## config.mk

```make
export PLATFORM = asap7
export DESIGN_NAME = xulie_decoder_flat
export DESIGN_NICKNAME = d
export VERILOG_FILES = /design/src/rtl/xulie_decoder_if.sv /design/src/rtl/xulie_decoder.sv /design/src/flat_wrapper.sv
export SDC_FILE = /design/constraint.sdc
export NUM_CORES = 1
export LEC_CHECK = 0
export BUFFER_PORTS_ARGS = -buffer_cell BUFx2_ASAP7_75t_R
export CAP_MARGIN = 20
export CORE_UTILIZATION = 44
export CORNER = WC
export DETAILED_ROUTE_END_ITERATION = 10
export HOLD_SLACK_MARGIN = 6.0
export PLACE_DENSITY = 0.72
export SYNTH_ARGS = -nofsm -noshare
export SYNTH_HDL_FRONTEND = slang
export SYNTH_SLANG_ARGS = --single-unit
```

## constraint.sdc

```tcl
# times in ps, capacitances in fF
create_clock -name clk -period 1590 [get_ports clk]
set_input_delay 238.5 -clock clk [delete_from_list [all_inputs] [get_ports clk]]
set_output_delay 238.5 -clock clk [all_outputs]
set_load 1 [all_outputs]
```

## src/rtl/xulie_decoder_if.sv

```systemverilog
// -----------------------------------------------------------------------------
// xulie_decoder_if
//   Bundles the serial pattern line and the decoder's result signals.
//   Optional feature macro: XULIE_DEC_HITCNT_EN (adds the 16-bit hit_cnt signal).
//
//   Signals:
//     din        serial pattern line, asynchronous to the decoder clock
//     bit_valid  one-cycle pulse, a new bit was sampled
//     bit_data   sampled bit value, valid with bit_valid
//     window     last BITS sampled bits, newest in LSB
//     match      one-cycle pulse, window equals the expected pattern
//     lock       level, a match occurred within the last LOCK_WIN samples
//     hit_cnt    saturating match counter (XULIE_DEC_HITCNT_EN only)
//
//   Modports:
//     master  line side / observer: drives din, reads results
//     slave   decoder side: reads din, drives results
// -----------------------------------------------------------------------------
interface xulie_decoder_if #(
  parameter int BITS = 10
);
  logic            din;
  logic            bit_valid;
  logic            bit_data;
  logic [BITS-1:0] window;
  logic            match;
  logic            lock;
`ifdef XULIE_DEC_HITCNT_EN
  logic [15:0]     hit_cnt;

  modport master (output din, input bit_valid, input bit_data, input window,
                  input match, input lock, input hit_cnt);
  modport slave  (input din, output bit_valid, output bit_data, output window,
                  output match, output lock, output hit_cnt);
`else
  modport master (output din, input bit_valid, input bit_data, input window,
                  input match, input lock);
  modport slave  (input din, output bit_valid, output bit_data, output window,
                  output match, output lock);
`endif
endinterface

```

## src/rtl/xulie_decoder.sv

```systemverilog
// -----------------------------------------------------------------------------
// xulie_decoder
//   Consumer of the serial pattern line. Synchronises din, recovers bit timing
//   from line transitions, samples each bit cell at SAMPLE_PT, keeps a sliding
//   BITS-wide window and pulses match whenever the window holds EXPECT. lock
//   stays high while matches recur within LOCK_WIN samples.
//   Optional feature macro: XULIE_DEC_HITCNT_EN (saturating 16-bit match
//   counter on bus.hit_cnt).
//
//   Ports:
//     clk  in  system clock (50 MHz)
//     rst  in  asynchronous reset, active-high
//     bus  xulie_decoder_if.slave: din in; bit_valid, bit_data, window, match,
//          lock (and hit_cnt) out, all registered
// -----------------------------------------------------------------------------
module xulie_decoder #(
  parameter int              BIT_CYCLES = 49,
  parameter int              SAMPLE_PT  = 24,
  parameter int              BITS       = 10,
  parameter logic [BITS-1:0] EXPECT     = 10'h2D3,
  parameter int              LOCK_WIN   = 20
) (
  input  logic           clk,
  input  logic           rst,
  xulie_decoder_if.slave bus
);

  localparam int PH_W   = $clog2(BIT_CYCLES);
  localparam int FILL_W = $clog2(BITS + 1);
  localparam int GAP_W  = 8;

  typedef enum logic [1:0] {
    IDLE  = 2'd0,
    TRACK = 2'd1,
    LOCK  = 2'd2
  } state_e;

  state_e            state_q, state_d;
  logic              sync_q, sync_qq;
  logic              line_edge;
  logic [PH_W-1:0]   phase_q, phase_d;
  logic [FILL_W-1:0] fill_q, fill_nx;
  logic [GAP_W-1:0]  gap_q, gap_d;
  logic [BITS-1:0]   window_q, window_nx;
  logic              sample, hit;
  logic              bit_valid_q, bit_data_q, match_q, lock_q;

  // Either polarity of a synchronised transition realigns the bit clock.
  assign line_edge = sync_q ^ sync_qq;

  // NOTE: every signal assigned in an always_comb gets a default at the top,
  // so no path leaves it unassigned and no latch is inferred.
  always_comb begin
    sample    = 1'b0;
    window_nx = {window_q[BITS-2:0], sync_q};
    fill_nx   = fill_q;
    hit       = 1'b0;
    phase_d   = phase_q + PH_W'(1);
    state_d   = state_q;
    gap_d     = gap_q;

    // An edge landing on the sample point wins: the cell is re-timed, not sampled.
    sample  = (state_q != IDLE) && !line_edge && (phase_q == PH_W'(SAMPLE_PT));
    fill_nx = (fill_q == FILL_W'(BITS)) ? fill_q : fill_q + FILL_W'(1);
    hit     = sample && (fill_nx == FILL_W'(BITS)) && (window_nx == EXPECT);

    // Phase is parked at 0 until the first edge; afterwards it free-runs so
    // long constant runs still produce one sample per bit cell.
    if (state_q == IDLE || line_edge || phase_q == PH_W'(BIT_CYCLES - 1)) begin
      phase_d = '0;
    end

    unique case (state_q)
      IDLE: begin
        if (line_edge) state_d = TRACK;
      end
      TRACK: begin
        if (hit) begin
          state_d = LOCK;
          gap_d   = '0;
        end
      end
      LOCK: begin
        if (hit) begin
          gap_d = '0;
        end else if (sample) begin
          // The LOCK_WIN-th consecutive sample without a match drops lock;
          // fill and window are kept so the next match can re-lock at once.
          if (gap_q == GAP_W'(LOCK_WIN - 1)) begin
            state_d = TRACK;
            gap_d   = '0;
          end else begin
            gap_d = gap_q + GAP_W'(1);
          end
        end
      end
      default: state_d = IDLE;
    endcase
  end

  // NOTE: sequential state uses non-blocking assignments so every flop samples
  // the pre-edge value of its inputs, independent of statement order.
  always_ff @(posedge clk or posedge rst) begin
    if (rst) state_q <= IDLE;
    else     state_q <= state_d;
  end

  always_ff @(posedge clk or posedge rst) begin
    if (rst) begin
      sync_q      <= 1'b0;
      sync_qq     <= 1'b0;
      phase_q     <= '0;
      fill_q      <= '0;
      gap_q       <= '0;
      window_q    <= '0;
      bit_valid_q <= 1'b0;
      bit_data_q  <= 1'b0;
      match_q     <= 1'b0;
      lock_q      <= 1'b0;
    end else begin
      sync_q      <= bus.din;
      sync_qq     <= sync_q;
      phase_q     <= phase_d;
      gap_q       <= gap_d;
      bit_valid_q <= sample;
      match_q     <= hit;
      lock_q      <= (state_d == LOCK);
      if (sample) begin
        window_q   <= window_nx;
        fill_q     <= fill_nx;
        bit_data_q <= sync_q;
      end
    end
  end

`ifdef XULIE_DEC_HITCNT_EN
  logic [15:0] hit_cnt_q;

  always_ff @(posedge clk or posedge rst) begin
    if (rst) begin
      hit_cnt_q <= '0;
    end else if (hit && hit_cnt_q != 16'hFFFF) begin
      hit_cnt_q <= hit_cnt_q + 16'd1;
    end
  end

  assign bus.hit_cnt = hit_cnt_q;
`endif

  assign bus.bit_valid = bit_valid_q;
  assign bus.bit_data  = bit_data_q;
  assign bus.window    = window_q;
  assign bus.match     = match_q;
  assign bus.lock      = lock_q;

endmodule

```

## src/flat_wrapper.sv

```systemverilog
// flat-port wrapper written by rule: the top's interface ports become plain ports
module xulie_decoder_flat 
#(
  parameter int              BIT_CYCLES = 49,
  parameter int              SAMPLE_PT  = 24,
  parameter int              BITS       = 10,
  parameter logic [BITS-1:0] EXPECT     = 10'h2D3,
  parameter int              LOCK_WIN   = 20
)
  (clk, rst, bus_din, bus_bit_valid, bus_bit_data, bus_window, bus_match, bus_lock);
  xulie_decoder_if #(.BITS(BITS)) bus_i ();
  input  logic clk;
  input  logic rst;
  input wire logic [$bits(bus_i.din)-1:0] bus_din;
  output wire logic [$bits(bus_i.bit_valid)-1:0] bus_bit_valid;
  output wire logic [$bits(bus_i.bit_data)-1:0] bus_bit_data;
  output wire logic [$bits(bus_i.window)-1:0] bus_window;
  output wire logic [$bits(bus_i.match)-1:0] bus_match;
  output wire logic [$bits(bus_i.lock)-1:0] bus_lock;
  assign bus_i.din = bus_din;
  assign bus_bit_valid = bus_i.bit_valid;
  assign bus_bit_data = bus_i.bit_data;
  assign bus_window = bus_i.window;
  assign bus_match = bus_i.match;
  assign bus_lock = bus_i.lock;
  xulie_decoder #(.BIT_CYCLES(BIT_CYCLES), .SAMPLE_PT(SAMPLE_PT), .BITS(BITS), .EXPECT(EXPECT), .LOCK_WIN(LOCK_WIN)) u_core (.clk(clk), .rst(rst), .bus(bus_i));
endmodule
```

After elaboration in Yosys (flattened, before gate mapping). Index checks and enable logic that the tools add are counted.

Register bits: 36. Bits of input ports: 3. Output and inout port bits: 14. Word-level logic and storage cells: 50.

Add/sub/neg operators: 3. Equality and inequality tests: 11. Multiplexer cells: 13. Bitwise operators: 1. Reduce and logical (&&, ||, !) cells: 11.

Operator list (count): $mux 8 (4); $pmux 8 s2 (1); $eq 10x10->1 const B (1); $mux 2 (5); $add 8x1->8 const B (1); $eq 4x4->1 const B (2); $eq 8x5->1 const B (1); $add 6x1->6 const B (1); $eq 6x5->1 const B (1); $eq 6x6->1 const B (1); $mux 6 (1); $pmux 2 s3 (1); $add 4x1->4 const B (1); $eq 2x2->1 const B (2); $logic_and 1x1->1 (4); $mux 4 (1); $reduce_bool 2->1 (2); $ne 3x1->1 const B (1); $reduce_and 3->1 (1); $eq 2x1->1 const B (1); $logic_not 2->1 (1); $logic_or 1x1->1 (2); $ne 2x1->1 const B (1); $logic_not 1->1 (1); $xor 1x1->1 (1).

Logic depth before layout (Yosys ltp). Gate-level depths: netlist of the first run.

Depth after elaboration: 9. Mapped depth: 7.

Worst setup path before layout of the first run. Ideal clock, no wire load.

Path kind: reg2reg. Start point: reg u_core.fill_q[0]. End point: reg u_core.gap_q[1]. Setup time: 39.2 ps. Data arrival time: 479.5 ps. Required time: 1550.8 ps. Setup slack: 1071.4 ps. Stages on the path, launching flop included: 8. Buffers on the path: 1. Clock period less this slack: 518.6 ps. Path through: DFFASRHQNx1 -> XNOR2x1 -> OR5x1 -> OR5x1 -> AO21x2 -> BUFx6f -> OR4x1 -> OAI21x1.

Longest elaborated chain between the ends: 7.

RTL lines: from (decl) (RTL line xulie_decoder.sv:42) `logic [FILL_W-1:0] fill_q, fill_nx;`; from (signal assigned) (RTL line xulie_decoder.sv:130) `fill_q <= fill_nx;`; $add 4x1->4 or $eq 4x4->1 (tied branches) (RTL line xulie_decoder.sv:64) `fill_nx = (fill_q == FILL_W'(BITS)) ? fill_q : fill_q + FILL_W'(1);`; $mux 4 (*) (RTL line xulie_decoder.sv:64); $eq 4x4->1 (*) (RTL line xulie_decoder.sv:65) `hit = sample && (fill_nx == FILL_W'(BITS)) && (window_nx == EXPECT);`; $logic_and 1x1->1 (*) (2 in a row) (RTL line xulie_decoder.sv:65); $ne 3x1->1 (no line), or another cell as far along; $reduce_and 3->1 (no line) or $pmux 8 s2 (tied branches); to (signal assigned) (RTL line xulie_decoder.sv:124) `gap_q <= gap_d;`; to (decl) (RTL line xulie_decoder.sv:43) `logic [GAP_W-1:0] gap_q, gap_d;`.

Mark *: on every way between the ends. The rest lies on a longest branch, timed or not. A chain may end at the register's enable or synchronous reset.

Worst setup path in the final report of the first run.
Start point: reg u_core.sync_q. End point: reg u_core.state_q[0].

Longest elaborated chain between the ends: 8.

RTL lines: from (decl) (RTL line xulie_decoder.sv:39) `logic sync_q, sync_qq;`; from (signal assigned) (RTL line xulie_decoder.sv:121) `sync_q <= bus.din;`; $xor 1x1->1 (RTL line xulie_decoder.sv:49) `assign line_edge = sync_q ^ sync_qq;`; $logic_not 1->1 (RTL line xulie_decoder.sv:63) `sample = (state_q != IDLE) && !line_edge && (phase_q == PH_W'(SAMPLE_PT));`; $logic_and 1x1->1 (2 in a row) (RTL line xulie_decoder.sv:63); $logic_and 1x1->1 (2 in a row) (RTL line xulie_decoder.sv:65); $mux 2, on equally long branches (RTL line xulie_decoder.sv:84, xulie_decoder.sv:78); $pmux 2 s3 (*) (RTL line xulie_decoder.sv:73) `unique case (state_q)`; named net u_core.state_d[0] (RTL line xulie_decoder.sv:38) `state_e state_q, state_d;`; to (signal assigned) (RTL line xulie_decoder.sv:105) `else state_q <= state_d;`; to (decl) (RTL line xulie_decoder.sv:38).

The timed path passes the listed nets; every way through them passes the cells marked *.

==> results.cfg, run 1 <==
[outcome]
status = finished clean

[synth]
synth_xor_area_share_pct = 3.288
synthAdderAreaFrac_pct = 0
synth_cells = 167
ys.flop_type = DFFASRHQNx1
async_flop_share_pct = 100.0
synth_comb_area_leader = simple AND/OR/NAND/NOR gates
seq_area_frac_synth_pct = 51.91
ys_seq_elements = 34
synth_simple_gate_area_share_pct = 21.90
synthesis.area_um2 = 24.83
ys_warn_count = 1
synth.distinct_cells = 31
synth_compound_area_share_pct = 15.50
syn_avg_cell_area_um2 = 0.1487

[cells_and_area]
diodes = 0
drive_gt1_share_pct = 26.61
fin_nets = 220
mostFrequentLayoutCells = DFFASRHQNx1, TIEHIx1, INVx1
fillerInstances = 288
layoutNonFillerInstCount = 272
multiInputGateArea_um2 = 10.10
regArea_um2 = 12.89
syn_to_final_growth_pct = 18.03

[drt]
drt_pass1_iterations = 4
routed-wl-m4_um = 32
avgRoutedWirePerCell_um = 1.412
via_count = 1637
wl_m2_um = 144
viasPerCell = 6.018
drt_iter0_markers = 45
drc_errors = 0
finalWirelength_um = 384
ant_nets = 0
wl_m3_um = 195

[clocking]
post_cts_resized = 0
clk_latency_ps = 79
htree_levels = 2
cts_setup_buffers = 0
cts_sinks = 34
path_clk_slew_ps = 55
root_buffer = BUFx2
clk_path_buf_depth = 2
postCtsHoldBufs = 0
cts_buffers = 5
cts_tree = built

[timing]
tightest_slew_ps = 220.2
relSlewSlack_pct = 31.20
maxSlewViolCount = 0
fin_crit_sh_pct = 35.47
timing.setup.tns_ps = 0
hold_viol_final = 0
rsz0062_at_grt = false
period_needed_ps = 564.0
clock_skew_ps = 10.58
setup_viol = 0
fmax_ghz = 1.773

[floorplan]
core_um2 = 54.33
fp.dieH_um = 9.512
initial_core_util_pct = 45.71
boundaryPins = 17
fp.dieArea_um2 = 90.48
placementRows = 27
die_x_um = 9.512

[global_routing]
grt_use_total_pct = 5.847
m2_usage_pct = 11.65
grt_pass1_wl_um = 666
grt_max_degree = 35
m3_usage_pct = 12.24
grt.busiest_layer = M3
grt_pass1_vias = 1589
gr-total-overflow = 0
grt.m4_usage_pct = 2.618

[worst_setup_path]
path_cells = XOR2x2 > AO21x1 > OR3x2 > INVx1 > BUFx2 > AO32x1 > AO22x1
endpoint_kind = register
r2r-start = u_core.sync_q
r2r_setup_slack_ps = 1026
critPathMaxStageDelay_ps = 122
crit_required_ps = 1642
cp_max_fo = 23
rr_endpoint = u_core.state_q[0]
r2r_cells = 7
critical_path_arrival_ps = 616
crit_path_top_delay_cell = DFFASRHQNx1
cp-start-kind = register
path_class = register to register

[placed_design]
port-buffer-count = 16
post-place-cells = 264
gp_congestion = 0.5068
dpl.hpwl_um = 279.3

[hold_path]
hold_path_class = register to register
hold-path-cell-count = 1
min-delay-start = u_core.gap_q[1]
min_to = u_core.gap_q[1]

[power]
seqPwrFrac_pct = 43.9
clkPwrFrac_pct = 46.1
finalPower_mw = 0.02870
ir_worst_vdd_mv = 0.2867
swShare_pct = 30.94
p_per_area_nw_per_um2 = 979.3
p_sw_mw = 0.008880
leakagePower_nw = 296.5
internal_power_mw = 0.01952
comb_power_share_pct = 10.0

[flow_run]
drv_cap = 0
-- through the flow --
step	utilization (%)	area, um2	worst slack, ps	hold slack (ps)
2_1_floorplan	-	26.27	1071	86.70
3_3_place_gp	52.42	28.47	1048	92.16
3_5_place_dp	52.42	28.47	1038	90.63
4_1_cts	53.95	29.31	1030	91.37
5_1_grt	53.95	29.31	1012	96.85
6_report	53.95	29.31	1026	91.72
-- flip-flops by register name, summed over array words and instances (netlist names) --
| register | count |
|---|---|
| u_core.bus.match | 1 |
| u_core.sync_qq | 1 |
| u_core.phase_q | 6 |
| u_core.fill_q | 4 |
| u_core.bus.bit_valid | 1 |
| u_core.bus.lock | 1 |
| u_core.bus.window | 10 |
| u_core.gap_q | 8 |
| u_core.state_q | 1 |
| u_core.sync_q | 1 |
-- Yosys cell counts, types with 3 or more instances --
cell / count / share of area, %
NAND2x1: 16 / 5.6
OA21x2: 10 / 4.1
OA211x2: 5 / 2.3
AND3x1: 6 / 2.1
OR2x2: 4 / 1.4
OR3x1: 11 / 3.9
BUFx2: 3 / 0.88
OR4x1: 5 / 2.1
AO21x1: 7 / 2.5
NOR2x1: 4 / 1.4
BUFx3: 3 / 1.1
INVx1: 24 / 4.2
DFFASRHQNx1: 34 / 52
AND2x2: 3 / 1.1
OAI21x1: 9 / 4.2
-- power groups by stage --
stage	Clock (mW)	Combinational (mW)	Sequential [mW]
after floorplan	0	0.00256	0.0129
after global placement	0	0.00286	0.0130
after detailed placement	0	0.00284	0.0130
after CTS	0.0134	0.00286	0.0126
after global routing	0.0140	0.00307	0.0127
final	0.0132	0.00287	0.0126
-- worst max path at each step --
stage	from	depth (start not counted)	endpoint
2_1_floorplan	u_core.fill_q[0]	7	u_core.gap_q[1]
3_3_place_gp	u_core.sync_q	7	u_core.state_q[0]
3_5_place_dp	u_core.sync_q	7	u_core.state_q[0]
4_1_cts	u_core.sync_q	7	u_core.state_q[0]
5_1_grt	u_core.sync_q	7	u_core.state_q[0]
6_report	u_core.sync_q	7	u_core.state_q[0]
-- kinds of logic (layout without fill, tap and decap cells) --
| group | after synthesis | after routing |
|---|---|---|
| AOI/OAI and AO/OA | 36 | 36 |
| xor gates and xnor gates | 5 | 5 |
| buffers and inverters | 33 | 51 |
| DFF | 34 | 34 |
| other | 1 | 34 |
| and+or+nand+nor | 58 | 58 |
-- area by class of cell --
type | instances | share of cell area, %
multi-input combinational | 99 | 34.48
tie | 34 | 5.075
clock inverter | 1 | 0.2985
tap | 54 | 5.373
sequential | 34 | 43.98
timing repair buffer | 17 | 4.229
clock buffer | 7 | 2.537
inverter | 26 | 4.030
-- routing by layer --
metal / vias to the layer above / share of wire, %
M1: 617 / -
M2: 928 / 38
M3: 75 / 51
M4: 17 / 8.3
M5: 0 / 2.9
M6: 0 / 0
M7: - / 0
-- worst max-delay path, delay by kind of cell (launching register included) --
family,cells,cell delay (ps)
compound gates,3,141
xor+xnor,1,53
buf+inv,2,145
flops,1,122
simple gates,1,70
Power figures use the tool's default switching activity.
==> run 2: changes to the inputs <==
--- a/config.mk
+++ b/config.mk
@@ -5,13 +5,14 @@
 export SDC_FILE = /design/constraint.sdc
 export NUM_CORES = 1
 export LEC_CHECK = 0
+export ABC_AREA = 1
 export BUFFER_PORTS_ARGS = -buffer_cell BUFx2_ASAP7_75t_R
 export CAP_MARGIN = 20
 export CORE_UTILIZATION = 44
 export CORNER = WC
 export DETAILED_ROUTE_END_ITERATION = 10
 export HOLD_SLACK_MARGIN = 6.0
-export PLACE_DENSITY = 0.72
+export PLACE_DENSITY = 0.71
 export SYNTH_ARGS = -nofsm -noshare
 export SYNTH_HDL_FRONTEND = slang
 export SYNTH_SLANG_ARGS = --single-unit
==> constraint.sdc (replaced) <==
# times in ps, capacitances in fF
create_clock -name clk -period 580 [get_ports clk]
set_input_delay 87 -clock clk [delete_from_list [all_inputs] [get_ports clk]]
set_output_delay 87 -clock clk [all_outputs]
set_load 1 [all_outputs]
==> run 2 against run 1 <==
Net effect: cell area up 22%; critical path depth up 1; total power rose to 2.9 times the previous value; final cell count up 25%; register-to-register slack worse by 930 ps; clock-buffer cell count unchanged; combinational power rose to 4.3 times the previous value; non-clock buffer count unchanged; die area up 20%; highest routed layer unchanged; via count up 19%.
==> results.cfg, run 2 <==
[cells_and_area]
mostFrequentLayoutCells = DFFASRHQNx1, TIEHIx1, NOR2x1
diodes = 0
largest_reg_flops = 10
drive_gt1_share_pct = 21.51
fin_nets = 281
syn_to_final_growth_pct = 15.12
fin_area_um2 = 35.75

[worst_setup_path]
critPathTopFamily = simple AND/OR/NAND/NOR gates
path_depth = 8
crit_path_top_delay_cell = DFFASRHQNx1
cp-start-kind = register
critical_path_arrival_ps = 530
path_buf_inv = 1
critPathMaxStageDelay_ps = 134
path_cells = INVx2 > NAND2x1 > NOR2x1 > NAND2x1 > OAI21x1 > NAND2x1 > AOI21x1 > AOI21x1
path_class = register to register
r2r_cells = 8
critPathMostFrequentCell = NAND2x1
endpoint_kind = register
cp_max_fo = 11
crit_required_ps = 629

[clocking]
post_cts_resized = 0
clk_latency_ps = 78
cts_sinks = 34
cts_setup_buffers = 0
cts_buffers = 5
htree_levels = 2
clk_path_buf_depth = 2
cts_tree = built
root_buffer = BUFx2
path_clk_slew_ps = 53

[drt]
wl_m2_um = 201
drt_pass1_iterations = 4
drt_iter0_markers = 15
avgRoutedWirePerCell_um = 1.428
finalWirelength_um = 484
via_count = 1944
ant_nets = 0
wl_m3_um = 240
routed-wl-m4_um = 29
viasPerCell = 5.735
drc_errors = 0

[timing]
maxSlewViolCount = 0
clock_skew_ps = 8.677
fin_crit_sh_pct = 82.88
rsz0062_at_grt = false
relSlewSlack_pct = 27.29
setup_viol = 0
fmax_ghz = 2.080
period_needed_ps = 480.7
worst_slack_ps = 99.28
tightest_slew_ps = 232.7
hold_viol_final = 0
timing.setup.tns_ps = 0

[synth]
synth_most_common_cell = DFFASRHQNx1
synth_cells = 227
ys_top_cells_by_count = DFFASRHQNx1, NOR2x1, INVx1
synthesis.area_um2 = 31.06
async_flop_share_pct = 100.0
synth.distinct_cells = 26
ys_seq_elements = 34
ys.flop_type = DFFASRHQNx1
syn_avg_cell_area_um2 = 0.1368
ys_warn_count = 1
seq_area_frac_synth_pct = 41.50
synth_top_area_share_pct = 41.50
ys_top_cells_by_area = DFFASRHQNx1, NOR2x1, NAND2x1, NAND3x1, XOR2x2
yosys.area.top_type = DFFASRHQNx1

[power]
ir_worst_vdd_mv = 0.7229
finalPower_mw = 0.08345
internal_power_mw = 0.05439
leakagePower_nw = 363.5
p_sw_mw = 0.02870
swShare_pct = 34.40
p_per_area_nw_per_um2 = 2334
comb_power_share_pct = 14.7
clkPwrFrac_pct = 44.3
seqPwrFrac_pct = 41.1

[placed_design]
dpl.hpwl_um = 364.1
post-place-ws_ps = 105.4
dpl_cell_area_um2 = 34.85
port-buffer-count = 16
gp_congestion = 0.5211

[floorplan]
initial_core_util_pct = 45.81
placementRows = 30
fp.dieArea_um2 = 108.2
fp.dieH_um = 10.40
die_x_um = 10.40
boundaryPins = 17
core_um2 = 67.80

[global_routing]
grt_pass1_wl_um = 822
grt_pass1_vias = 1847
grt_max_degree = 35
gr-total-overflow = 0
grt_use_total_pct = 5.743

[hold_path]
hold_path_class = input port to register
hold-path-cell-count = 2

[flow_run]
drv_cap = 0

[outcome]
status = finished clean
run 2: changes by cell type after synthesis, sizes merged, moves of 9 or more:
cell and change:
AO21 +9, INV +10, NAND2 +14, NOR2 +28
AND3 +9, OR3 -11, NAND3 +11
run 2: what timing repair did:
| item | 4_1_cts | 5_1_grt |
|---|---|---|
| hold buffers | 1 | 0 |
| hold endpoints to repair | 1 | 0 |
| setup endpoints to repair | 0 | 0 |
run 2: final timing paths:
path	startpoint	to	slack, ps
max	u_core.sync_q	u_core.gap_q[7]	99
min in group asynchronous	rst	u_core.gap_q[4]	59
min	bus_din	u_core.sync_q	26
min reg2reg	u_core.bus.window[9]	u_core.bus.window[9]	102
max in group asynchronous	rst	u_core.phase_q[2]	466
max reg2reg	u_core.sync_q	u_core.gap_q[7]	99
run 2: worst register-to-register path, stage by stage (launching register included):
cell and delay, ps:
DFFASRHQNx1 134, INVx2 30, NAND2x1 27, NOR2x1 19, NAND2x1 30, OAI21x1 33
NAND2x1 109, AOI21x1 44, AOI21x1 26
run 2: metrics by stage:
stage          utilization [%]  std cells  hold WS (ps)
2_1_floorplan                -        260         68.14
3_3_place_gp             51.40        330         95.05
3_5_place_dp             51.40        330         94.65
4_1_cts                  52.73        339         25.33
5_1_grt                  52.73        339         21.66
6_report                 52.73        339         25.93
run 2: area by class of cell:
class	count	area (um2)
multi-input cells	150	15.82
clock inverters	1	0.08748
inverters	36	1.735
flip-flops and latches	34	12.89
clock buffers	7	0.7436
repair buffers	17	1.239
fillers	367	32.05
well taps	60	1.750
tie cells	34	1.487
run 2: cell families after synthesis:
group           share of synthesized area, %
simple gates                           32.77
xor+xnor                               6.761
other cells                           0.1408
buf+inv                                7.418
compound gates                         11.41
flops                                  41.50
run 2: power groups by stage:
stage          Combinational [mW]  Sequential [mW]  Clock [mW]
3_5_place_dp               0.0121           0.0354           0
6_report                   0.0122           0.0343      0.0369
3_3_place_gp               0.0121           0.0354           0
5_1_grt                    0.0130           0.0344      0.0386
4_1_cts                    0.0123           0.0343      0.0374
2_1_floorplan              0.0115           0.0351           0
run 2: layer usage:
metal  vias up  global-route usage, %  share of wire, %
M3          75                  11.08                50
M7           -                      0                 0
M1         770                      -                 -
M6           0                      0                 0
M4          15                  1.552               6.0
M2        1084                  13.62                42
M5           0                  1.845               2.5
